$ cat src/rtl/rr_arb_mux.sv
// N-channel arbitrated multiplexer: round-robin or forced-select grant feeding
// a single registered output slot with valid/ready handshakes on every channel.
module rr_arb_mux #(
  parameter int unsigned WIDTH = 32,
  parameter int unsigned N     = 2,
  parameter int unsigned SEL_W = (N > 1) ? $clog2(N) : 1
) (
  input  logic               clk,
  input  logic               rst,
  input  logic [N*WIDTH-1:0] in_data,
  input  logic [N-1:0]       in_valid,
  output logic [N-1:0]       in_ready,
  input  logic               force_en,
  input  logic [SEL_W-1:0]   force_sel,
  output logic [WIDTH-1:0]   out_data,
  output logic               out_valid,
  input  logic               out_ready,
  output logic [SEL_W-1:0]   out_sel
);

  logic [WIDTH-1:0] data_q, data_d;
  logic             valid_q, valid_d;
  logic [SEL_W-1:0] sel_q, sel_d;
  logic [SEL_W-1:0] ptr_q, ptr_d;

  logic             space;
  logic             rr_vld;
  logic [SEL_W-1:0] rr_idx;
  logic             f_vld;
  logic             grant_vld;
  logic [SEL_W-1:0] grant_idx;
  logic [WIDTH-1:0] grant_data;
  logic             xfer;

  // Grant selection and per-channel ready
  always_comb begin
    space      = !valid_q || out_ready;
    rr_vld     = 1'b0;
    rr_idx     = '0;
    f_vld      = 1'b0;
    in_ready   = '0;
    grant_data = '0;
    // Lowest valid index at or above ptr wins; otherwise wrap to lowest valid.
    for (int i = 0; i < int'(N); i++) begin
      if (!rr_vld && in_valid[i] && (SEL_W'(i) >= ptr_q)) begin
        rr_vld = 1'b1;
        rr_idx = SEL_W'(i);
      end
    end
    for (int i = 0; i < int'(N); i++) begin
      if (!rr_vld && in_valid[i]) begin
        rr_vld = 1'b1;
        rr_idx = SEL_W'(i);
      end
    end
    // Out-of-range force_sel matches no channel, so it yields no grant.
    for (int i = 0; i < int'(N); i++) begin
      if ((force_sel == SEL_W'(i)) && in_valid[i]) f_vld = 1'b1;
    end
    grant_vld = force_en ? f_vld : rr_vld;
    grant_idx = force_en ? force_sel : rr_idx;
    for (int i = 0; i < int'(N); i++) begin
      if (grant_idx == SEL_W'(i)) begin
        in_ready[i] = !rst && space && grant_vld;
        grant_data  = in_data[i*WIDTH +: WIDTH];
      end
    end
    xfer = |(in_valid & in_ready);
  end

  // Output slot and pointer next-state
  always_comb begin
    valid_d = valid_q;
    data_d  = data_q;
    sel_d   = sel_q;
    ptr_d   = ptr_q;
    if (xfer) begin
      valid_d = 1'b1;
      data_d  = grant_data;
      sel_d   = grant_idx;
      if (!force_en) begin
        ptr_d = (grant_idx == SEL_W'(N - 1)) ? '0 : grant_idx + SEL_W'(1);
      end
    end else if (out_ready) begin
      valid_d = 1'b0;
    end
  end

  always_ff @(posedge clk) begin
    if (rst) begin
      valid_q <= 1'b0;
      data_q  <= '0;
      sel_q   <= '0;
      ptr_q   <= '0;
    end else begin
      valid_q <= valid_d;
      data_q  <= data_d;
      sel_q   <= sel_d;
      ptr_q   <= ptr_d;
    end
  end

  assign out_data  = data_q;
  assign out_valid = valid_q;
  assign out_sel   = sel_q;

endmodule

$ cat config.mk
export PLATFORM = ihp-sg13g2
export DESIGN_NAME = rr_arb_mux
export DESIGN_NICKNAME = d
export VERILOG_FILES = /design/src/rtl/rr_arb_mux.sv
export SDC_FILE = /design/constraint.sdc
export NUM_CORES = 1
export LEC_CHECK = 0
export ABC_AREA = 1
export BUFFER_PORTS_ARGS = -buffer_cell sg13g2_buf_2
export CAP_MARGIN = 20
export CORE_AREA = 18 18 85 136
export CTS_BUF_LIST = sg13g2_buf_4
export CTS_CLUSTER_SIZE = 5
export DETAILED_ROUTE_END_ITERATION = 16
export DIE_AREA = 0 0 103 154
export PLACE_DENSITY = 0.86
export SETUP_SLACK_MARGIN = 0.15
export SYNTH_ARGS = -nofsm -noshare
export SYNTH_HDL_FRONTEND = slang
export SYNTH_SLANG_ARGS = --single-unit
export TNS_END_PERCENT = 50
$ cat constraint.sdc
create_clock -name clk -period 4.59 [get_ports clk]
set_input_delay 1.377 -clock clk [delete_from_list [all_inputs] [get_ports clk]]
set_output_delay 1.377 -clock clk [all_outputs]
set_load 0.01 [all_outputs]
==> results of run 1 <==
## metrics by stage
step / hold slack [ns] / area [um2] / utilization (%) / worst slack (ns) / std cells
detailed placement: 0.302 / 5190 / 68.6 / 1.10 / 483
global route: 0.353 / 5350 / 70.7 / 1.02 / 497
floorplan: 0.310 / 4260 / - / 1.24 / 372
finish: 0.317 / 5350 / 70.7 / 1.11 / 497
CTS: 0.315 / 5350 / 70.7 / 1.10 / 497
global placement: 0.301 / 5190 / 68.6 / 1.14 / 483
## cells by family (layout without fill, tap and decap cells)
kind of cell | Yosys count | in the layout
simple gates | 149 | 149
flops | 35 | 35
compound gates | 35 | 35
other cells | 1 | 35
buf+inv | 118 | 243
## final cells by class
cell class,count,area share [%]
Sequential cell,35,32.1
Multi-Input combinational cell,184,28.9
Timing Repair Buffer,128,21.0
Inverter,101,10.3
Tie cell,35,4.75
Clock buffer,9,2.44
Clock inverter,5,0.509
## worst max-delay path: stages
cell,delay (ns)
sg13g2_buf_2,0.07
sg13g2_nand2_2,0.05
sg13g2_nand2_1,0.07
sg13g2_nand2_1,0.05
sg13g2_nand2b_1,0.19
sg13g2_nor2_2,0.16
sg13g2_buf_2,0.12
## metal layers
metal,GRT usage (%),wire [um],vias up
Metal1,-,-,1281
Metal2,24.6,5680,898
Metal3,10.6,3340,45
Metal4,0,221,0
Metal5,0,0,-
## worst max-delay path by stage
stage	start	end	slack [ns]	cells after the start
after CTS	force_en	in_ready[1]	1.10	7
final	force_en	in_ready[1]	1.11	7
after global placement	force_en	in_ready[1]	1.14	7
after floorplan	rst	in_ready[1]	1.24	7
after detailed placement	force_en	in_ready[1]	1.10	7
after global routing	force_sel	in_ready[1]	1.02	8
## flip-flops by register name (all words and copies together) (netlist names)
register and count:
ptr_q 1, out_sel 1, out_data 32, out_valid 1
## power by group through the flow
| stage | Combinational [mW] | Sequential (mW) | Clock, mW |
|---|---|---|---|
| after floorplan | 0.0708 | 0.482 | 0 |
| after global placement | 0.142 | 0.474 | 0 |
| after detailed placement | 0.146 | 0.475 | 0 |
| after CTS | 0.147 | 0.471 | 0.153 |
| after global routing | 0.164 | 0.473 | 0.167 |
| final | 0.146 | 0.471 | 0.148 |
## synthesized netlist by cell type
master / instances / area (um2)
sg13g2_nand2b_1: 2 / 18.1
sg13g2_tiehi: 1 / 7.26
sg13g2_buf_2: 1 / 9.07
sg13g2_nor3_1: 1 / 9.07
sg13g2_buf_4: 2 / 29.0
sg13g2_nand3_1: 33 / 299
sg13g2_o21ai_1: 32 / 290
sg13g2_dfrbpq_1: 35 / 1710
sg13g2_inv_1: 100 / 544
sg13g2_buf_8: 3 / 70.8
sg13g2_inv_2: 1 / 7.26
sg13g2_nand2_2: 2 / 21.8
sg13g2_nor2_2: 1 / 10.9
sg13g2_a21oi_1: 1 / 9.07
sg13g2_nor2_1: 2 / 14.5
sg13g2_nand2_1: 74 / 537
sg13g2_a21oi_2: 2 / 29.0
sg13g2_nor2b_1: 34 / 308
sg13g2_buf_1: 11 / 79.8
==> results.txt, run 1 <==
- The run finished with clean final reports.
- Transition time at the pin with the least slew margin: 0.212 ns
- # fillers: 431
- During placement, the flow inserted port buffers numbering 106.
- Vias in the first global route: 2169
- Global-route usage over all layers: 8.32%
- Number of hold-slack violations in the final timing report: 0
- The first detailed-routing pass took 4 iterations.
- In this run the horizontal extent of the chip is 103 um.
- TritonCTS built the clock tree.
- The worst hold path was traced through 2 stages.
- The max-fanout violation count was 0.
- Hold Path Class: flop to flop
- Setup crit end kind: output pin
- Setup repair after global routing missed its margin: no
- Power per unit of standard cell area: 143 nW/um2
* Remaining Overflow, GRT: 0
- Clock transition at the registers of the reported paths: 0.04 ns
- Logic gate share of total power: 19.1%
- The startpoint identified for the worst hold timing path is out_sel.
- The number of slew-limit violations in the final report was 0.
- In the final timing run, aggregate negative setup slack is 0 ns.
- CTS resizes: 0
- Count of boundary I/O pins: 107
* Hold buffer count at cts: 0
- Of all nets on the critical path, the largest fanout is 7.
- After detailed routing, the average wire length per cell comes to 18.6 um.
- After synthesis, the largest family of logic cells by area is simple AND/OR/NAND/NOR gates.
- Total detailed-routing wirelength: 9250 um
- F_max: 0.287 GHz
* Share of layout cells above drive strength 1: 24.3%
* Well tap count: 0
- Averaged over all synthesized cells, the footprint is 11.9 um2.
* Data required time of the critical path: 3.21 ns
- Xor/xnor cell area share of the yosys netlist: 0%
- Die Y: 154 um
* Switch Pwr: 0.165 mW
- Bufs on Longest Clock Path: 2
- Of the total power, the clock network draws 19.3%.
* Mux contribution to synthesized area: 0%
- The worst hold path terminates at out_sel.
* FF/Latch Area: 1710 um2
- The total area inside the core boundary comes to 7570 um2.
* Cell area after synthesis: 4010 um2
* Worst-case reg-to-reg path depth: 8
- For the final database, setup skew stands at 0.00527 ns.
- Maximum number of pins on one net before global-route repair: 9
* Detail Placement HPWL: 7820 um
- The synthesized netlist devotes 30.4% of its cell area to simple gates.
- Post-synthesis register bit count: 35
- The congestion estimate from routability-driven global placement came to 0.532.
* Leakage power figure: 158 nW
- Of the available clock period, the critical path in the final layout requires 75.8%.
* Post-detailed-route via-to-cell ratio: 4.47
* Sequential Power Share: 61.6%
* Crit start category: input pin
* Combined area of the multi-input logic cells: 1550 um2
- The detail route stage leaves a number of antenna-violating nets equal to 0.
- Full die area: 15900 um2
- Total CTS buffers: 9
- Area growth from synthesis to final layout: 33.3%
- Initial antenna violation count: 0
- Highest ir drop seen on vdd: 2.05 mV
- Setup violations remaining at the end of the flow were counted as 0.
- In this run the critical register-to-register path is captured at out_data[27].
* Switching Fraction: 21.5%
* Commonest non-fill, non-tap cells in the layout: sg13g2_buf_2, sg13g2_inv_1, sg13g2_nand2_1
- Number of design-rule violations left by the first detailed-router iteration: 123
- CP arrival: 2.10 ns
- Worst setup path category: input pin to output pin
* Most common cell after layout, fill and taps aside: sg13g2_buf_2
- Max-Cap Viols: 0
- After clock tree synthesis, the setup repair step added 0 buffers.
- Layout net count: 565
- The later pin in the worst-skew pair is clocked with a latency of 0.22 ns.
- The synthesized netlist contains 19 unique library cells.
- Headroom to the max-slew limit came out at 91.5%.
* Total power: 0.764 mW
- For this design, the sink count on the clock tree is 35.
* Detailed-route via count: 2224
- Once the floorplan was initialized, standard cells occupied 53.0% of the core.
- In the routed design, unresolved DRC markers number 0.
* Post-synthesis cell count: 338
- The synthesized netlist devotes 8.19% of its cell area to compound gates.
- The repair_antennas step left the layout with diodes totalling 0.
- The setup check on the worst reg-to-reg path leaves a slack of 3.21 ns.
* Total number of yosys warnings: 1
- Sequential-to-total area share from yosys stat: 42.8%
- FF-to-FF Start: out_valid
- Clock root buffer: sg13g2_buf_4
* Placement Rows: 30
- Wire length of the first global-routing pass: 14100 um
* H-tree levels: 3
* Int Power: 0.600 mW
* Final worst path period need: 3.48 ns
(Power assumes the default switching activity.)
==> inputs of run 2 (changes only) <==
- CORE_AREA: 18 18 85 136 -> 18 18 90 146
- DIE_AREA: 0 0 103 154 -> 0 0 108 164
- PLACE_DENSITY: 0.86 -> 0.78
- clock period: 4.59 -> 2.81 ns (I/O delays scaled with it)
==> run 2 against run 1 <==
Against the previous run:
- routed wire length grew 2.9%
- flip-flop and latch count is the same
- power grew 64%
- critical endpoint is now in_ready[0]
==> results.txt, run 2 (synthesis gave the netlist of run 1 again) <==
- Post-detailed-route via-to-cell ratio: 4.62 (+3.3%)
- The number of global-route vias before repair is 2246 (+3.6%).
* Count of cell instances traversed by the critical path: 8 (+1)
- End-of-flow core utilization: 59.9% (-11 points)
* Number of max-fanout violations in the final report: 0 (unchanged)
- By startpoint and endpoint, the worst setup path is classified as input pin to output pin.
* Detailed-route via count: 2297 (+3.3%)
- Normalized max-slew margin: 91.8% (+0.26 points)
- Maximum number of pins on one net before global-route repair: 9 (unchanged)
* Share of the clock period used by the worst path after layout: 85.5%
- The post-cts repair resize count is 0 (unchanged).
- Number of hold-slack violations in the final timing report: 0 (unchanged)
* FF-to-FF Start: out_valid
* Largest stage delay, worst path: 0.15 ns (-0.04 ns)
* R2R setup slack: 1.53 ns (-1.68 ns)
- Clock transition at the registers of the reported paths: 0.04 ns (about the same)
- H-tree levels: 3 (unchanged)
- The number of maximum-capacitance violations came to 0 (unchanged).
* Placement Rows: 33 (+10%)
- Static timing analysis puts the maximum clock frequency at 0.416 GHz.
* Diode count: 0 (unchanged)
- CP arrival: 1.56 ns (-0.54 ns)
* Horizontal die dimension: 108 um (+4.9%)
- The worst register-to-register path ends at out_data[3].
* Hold path endpoint: out_sel
* Effective utilization at floorplan: 44.9% (-8.1 points)
- The routability-driven placement congestion ratio is 0.534 (+0.41%).
* Result of the run: finished clean
* Full die area: 17700 um2 (+12%)
- Hold Path Class: flop to flop
- The wire length of the first global-routing pass was 14400 um (+1.7%).
* Number of flip-flops in the largest register: 32 (unchanged)
* Crit start category: input pin
- The floorplan core area came to 8920 um2 (+18%).
- The layout overhead on the synthesized area was 33.3% (unchanged).
- Traced cell by cell, the critical path runs through buf_2 > nand2_2 > nand2_1 > nand2_1 > nand2b_1 > buf_1 > nor2_1 > buf_2.
- The cell family contributing the most delay on the critical path is simple AND/OR/NAND/NOR gates.
* Total detailed-routing wirelength: 9510 um (+2.9%)
- Detail Placement HPWL: 7940 um (+1.5%)
* Clock tree from TritonCTS: done
* Count of final setup violators: 0 (unchanged)
- The worst setup skew after layout was 0.00414 ns (-0.00113 ns).
- After layout, the minimum clock period comes to 2.40 ns.
- The average wire length per cell after detail routing is 19.1 um (+2.9%).
* Clock network latency to the later pin of the worst-skew pair: 0.22 ns (about the same)
- CTS placed an instance of sg13g2_buf_4 at the clock tree root.
- The fraction of final layout cells sized beyond drive strength 1 is 24.3% (unchanged).
* Transition time at the pin with the least slew margin: 0.206 ns (-0.00652 ns)
* Highest ir drop seen on vdd: 3.28 mV (+60%)
* ANT nets after route: 0 (unchanged)
* Hold buffer count at cts: 0 (unchanged)
* Slew Limit Fails: 0 (unchanged)
* Layout net count: 565 (unchanged)
- The leakage power summed over all cells came to 244 nW (+55%).
- Hold_sp: out_sel
- The sum of overflow across all layers after global routing is 0 (unchanged).
- The depth of the worst register-to-register path is 8 (unchanged).
* Worst Path Buf+Inv: 3 (+1)
- Power per unit of standard cell area: 234 nW/um2 (+64%)
* Commonest non-fill, non-tap cells in the layout: sg13g2_buf_2, sg13g2_inv_1, sg13g2_nand2_1
- The initial antenna violation count came to 0 (unchanged).
* Buffers inserted during post-CTS setup optimization: 0 (unchanged)
* Well tap count: 0 (unchanged)
- IO Port Bufs: 106 (unchanged)
* Maximum net fanout on the critical path: 7 (unchanged)
* Number of design-rule violations left by the first detailed-router iteration: 90 (-27%)
- Setup repair after global routing missed its margin: no
- Bufs on Longest Clock Path: 2 (unchanged)
- The library cell used most frequently in the layout, excluding fill and tap cells, is sg13g2_buf_2.
* DRC violations left: 0 (unchanged)
- Total CTS buffers: 9 (unchanged)
* Die Y: 164 um (+6.5%)
- The number of sinks driven by the clock tree came to 35 (unchanged).
- Setup crit end kind: output pin
- Setup TNS: 0 ns (unchanged)
- The cell depth of the worst min-delay path was 2 (unchanged).
- Count of boundary I/O pins: 107 (unchanged)
* Data required time of the critical path: 1.97 ns (-1.24 ns)
* Cell with the biggest individual delay on the critical path: sg13g2_buf_1
* Global-route usage over all layers: 7.56% (-0.76 points)
- TritonRoute pass-1 iters: 4 (unchanged)
## run 2: cell counts in the layout (fill, tap and decap cells not counted)
Identical to the previous run, type by type.
## run 2: worst max path at each step
stage,startpoint,to,slack [ns]
floorplan,rst,in_ready[1],0.53
global placement,force_en,in_ready[0],0.45
detailed placement,force_en,in_ready[0],0.41
CTS,force_en,in_ready[0],0.41
global route,force_en,in_ready[0],0.34
finish,force_en,in_ready[0],0.41
## run 2: layer usage
layer	wire length, um	vias up	GRT usage (%)
Metal1	-	1284	-
Metal2	5610	950	22.6
Metal3	3530	63	9.68
Metal4	369	0	0
Metal5	0	-	0
## run 2: area by class of cell
cell class	count	area, um2
clock inverters	5	27.2
clock buffers	9	131
fillers	536	3570
multi-input cells	184	1550
flip-flops and latches	35	1710
repair buffers	128	1120
inverters	101	552
tie cells	35	254
## run 2: power breakdown
group          total [mW]  switching, mW  internal, mW
Combinational       0.236          0.129         0.107
Sequential          0.768         0.0192         0.749
Clock               0.245          0.122         0.123
Total                1.25          0.270         0.979
## run 2: stage by stage
| stage | hold slack [ns] | std cells | setup slack [ns] | area (um2) | power [mW] |
|---|---|---|---|---|---|
| floorplan | 0.310 | 372 | 0.529 | 4260 | 0.902 |
| global route | 0.338 | 497 | 0.340 | 5350 | 1.31 |
| global placement | 0.297 | 483 | 0.452 | 5190 | 1.01 |
| detailed placement | 0.299 | 483 | 0.413 | 5190 | 1.01 |
| CTS | 0.311 | 497 | 0.412 | 5350 | 1.26 |
| finish | 0.314 | 497 | 0.407 | 5350 | 1.25 |
## run 2: worst register-to-register path: cells and delay by family, from the launching register on
| family | cells | stage delay (ns) |
|---|---|---|
| buffers and inverters | 2 | 0.40 |
| AND/OR/NAND/NOR | 6 | 0.57 |
| flip-flops | 1 | 0.19 |
==> inputs of run 3 (changes only) <==
- CAP_MARGIN: 20 -> unset
- PLACE_DENSITY: 0.78 -> unset
- PLACE_DENSITY_LB_ADDON: unset -> 0.05
==> run 3 against run 2 <==
Against the previous run:
- final cell count up 0.80%
- die area stayed put
- flip-flop and latch count did not move
- via count decreased by 1.4%
- non-clock buffer count is 4 higher
- clock-buffer cell count did not move
- final area is 0.54% higher
- global-route usage rose by 0.15 points
- setup slack got worse by 0.089 ns
- sequential share of layout area shrank 0.17 points
- register-to-register slack got worse by 0.40 ns
- hold slack better by 0.0011 ns
==> results.txt, run 3 (synthesis gave the netlist of run 1 again) <==
- The minimum clock period after layout came to 2.49 ns (+0.0890 ns).
- The library cells used most frequently in the layout, excluding fill and tap cells, are sg13g2_buf_2, sg13g2_inv_1, sg13g2_nand2_1.
* Worst slack after detailed placement: 0.320 ns (-0.0928 ns)
- Clock network latency to the later pin of the worst-skew pair: 0.22 ns (about the same)
* Area of the core: 8920 um2 (unchanged)
- The buffer depth of the longest clock path came to 2 (unchanged).
* Number of flip-flops in the largest register: 32 (unchanged)
* Share of the clock period used by the worst path after layout: 88.7% (+3.2 points)
* F_max: 0.401 GHz (-3.6%)
* Hold buffer count at cts: 0 (unchanged)
- Placed cell count: 487 (+0.83%)
* R2R setup slack: 1.13 ns (-0.40 ns)
- Number of design-rule violations left by the first detailed-router iteration: 103 (+14%)
- Clock tree from TritonCTS: done
* Remaining Overflow, GRT: 0 (unchanged)
* IO Port Bufs: 106 (unchanged)
- The count of antenna-violating nets left after detailed routing was 0 (unchanged).
- FF-to-FF Start: out_valid
- Result of the run: finished clean
- The initial antenna violation count came to 0 (unchanged).
- The total routing resource utilization after global routing is 7.71% (+0.15 points).
* Slew Limit Fails: 0 (unchanged)
- The leakage power summed over all cells was 232 nW (-5.0%).
* CTS resizes: 0 (unchanged)
- The number of global-route vias before repair came to 2342 (+4.3%).
- The number of antenna cells inserted was 0 (unchanged).
- DRC violations left: 0 (unchanged)
- Maximum net fanout on the critical path: 7 (unchanged)
- Area growth from synthesis to final layout: 34.1%
- The final worst-path setup slack came to 0.318 ns (-0.0890 ns).
- Worst setup endpoint: in_ready[0]
* Transition time at the pin with the least slew margin: 0.212 ns (+0.00668 ns)
- The root buffer cell chosen for the clock tree is sg13g2_buf_4.
- Die Y: 164 um (unchanged)
- The final hold violation count was 0 (unchanged).
- The peak ir drop on the vdd network came to 3.13 mV (-4.6%).
- Count of boundary I/O pins: 107 (unchanged)
- Setup repair after global routing left no endpoint under its margin.
- The routability-driven placement congestion ratio came to 0.527 (-1.4%).
- Normalized max-slew margin: 91.5% (-0.27 points)
- Count of final setup violators: 0 (unchanged)
* Endpoint of the most critical register-to-register path: out_data[28]
- Total number of clock tree sinks: 35 (unchanged)
* Most common cell after layout, fill and taps aside: sg13g2_buf_2
* Detail Placement HPWL: 7790 um (-1.8%)
* Effective utilization at floorplan: 44.9% (unchanged)
- The post-CTS setup repair buffer count was 0 (unchanged).
* # fillers: 580 (+8.2%)
- The routed via count divided by cell count came to 4.52 (-2.2%).
* Worst setup startpoint: force_en
- Clock transition at the registers of the reported paths: 0.04 ns (about the same)
- Setup TNS: 0 ns (unchanged)
- The fraction of final layout cells sized beyond drive strength 1 was 24.2% (-0.19 points).
- Final cell count without fillers: 501 (+0.80%)
- Average wire per standard cell: 18.8 um (-2.0%)
- The max-fanout violation count came to 0 (unchanged).
- The number of rows in the core area was 33 (unchanged).
* Data required time of the critical path: 1.97 ns (about the same)
- The tapcell count came to 0 (unchanged).
- Layout net count: 569 (+0.71%)
- The area of combinational cells with multiple inputs is 1550 um2 (unchanged).
- The number of maximum-capacitance violations was 0 (unchanged).
- CP arrival: 1.65 ns (+0.09 ns)
- The wire length of the first global-routing pass is 14700 um (+2.2%).
* H-tree levels: 3 (unchanged)
* Detailed-route via count: 2264 (-1.4%)
- The CTS buffer count came to 9 (unchanged).
* Full die area: 17700 um2 (unchanged)
- Hold Path Class: flop to flop
* Total detailed-routing wirelength: 9400 um (-1.2%)
- TritonRoute pass-1 iters: 4 (unchanged)
- The worst setup skew after layout was 0.00569 ns (+0.00156 ns).
- The worst setup path is captured at an output pin.
- The width of the chip came to 108 um (unchanged).
- The final-layout worst hold slack came to 0.315 ns (+0.00111 ns).
- Maximum number of pins on one net before global-route repair: 9 (unchanged)
- STA classifies the critical path startpoint as an input pin.
- The power density over the cells was 233 nW/um2 (-0.31%).
- By startpoint and endpoint, the worst setup path is classified as input pin to output pin.
- FF/Latch Area: 1710 um2 (unchanged)
- The depth of the worst register-to-register path is 10 (+2).
run 3: cell types whose count changed in the layout (fill, tap and decap cells not counted), sizes merged:
| cell | before | now |
|---|---|---|
| buf | 137 | 141 |
run 3: how the worst min path moves through the flow:
stage | from | end | slack, ns | depth (start not counted)
after floorplan | out_sel | out_sel | 0.31 | 2
after global placement | out_sel | out_sel | 0.30 | 2
after detailed placement | out_sel | out_sel | 0.31 | 2
after CTS | out_sel | out_sel | 0.32 | 2
after global routing | out_sel | out_sel | 0.33 | 2
final | out_sel | out_sel | 0.31 | 2
run 3: routing by layer:
layer   up-vias  global-route usage (%)  wire length [um]
Metal2      935                    21.3              5230
Metal1     1291                       -                 -
Metal3       38                    11.1              3930
Metal4        0                       0               237
Metal5        -                       0                 0
run 3: power breakdown:
group	internal [mW]	switching (mW)
logic	0.109	0.128
clock network	0.123	0.124
registers	0.749	0.0199
run 3: layout make-up:
class / instances / share of cell area (%)
Clock buffer: 9 / 2.43
Clock inverter: 5 / 0.506
Inverter: 101 / 10.3
Multi-Input combinational cell: 184 / 28.8
Sequential cell: 35 / 31.9
Tie cell: 35 / 4.72
Timing Repair Buffer: 132 / 21.4
run 3: worst max-delay path, stage by stage:
cell             delay, ns
sg13g2_buf_2          0.08
sg13g2_nand2_2        0.05
sg13g2_nand2_1        0.08
sg13g2_nand2_1        0.06
sg13g2_nand2b_1       0.19
sg13g2_buf_1          0.15
sg13g2_nor2_1         0.09
sg13g2_buf_2          0.11
run 3: metrics by stage:
stage / area (um2) / total power [mW] / util [%]
2_1_floorplan: 4260 / 0.902 / -
3_3_place_gp: 5220 / 1.01 / 58.5
3_5_place_dp: 5220 / 1.02 / 58.5
4_1_cts: 5380 / 1.27 / 60.3
5_1_grt: 5380 / 1.32 / 60.3
6_report: 5380 / 1.25 / 60.3
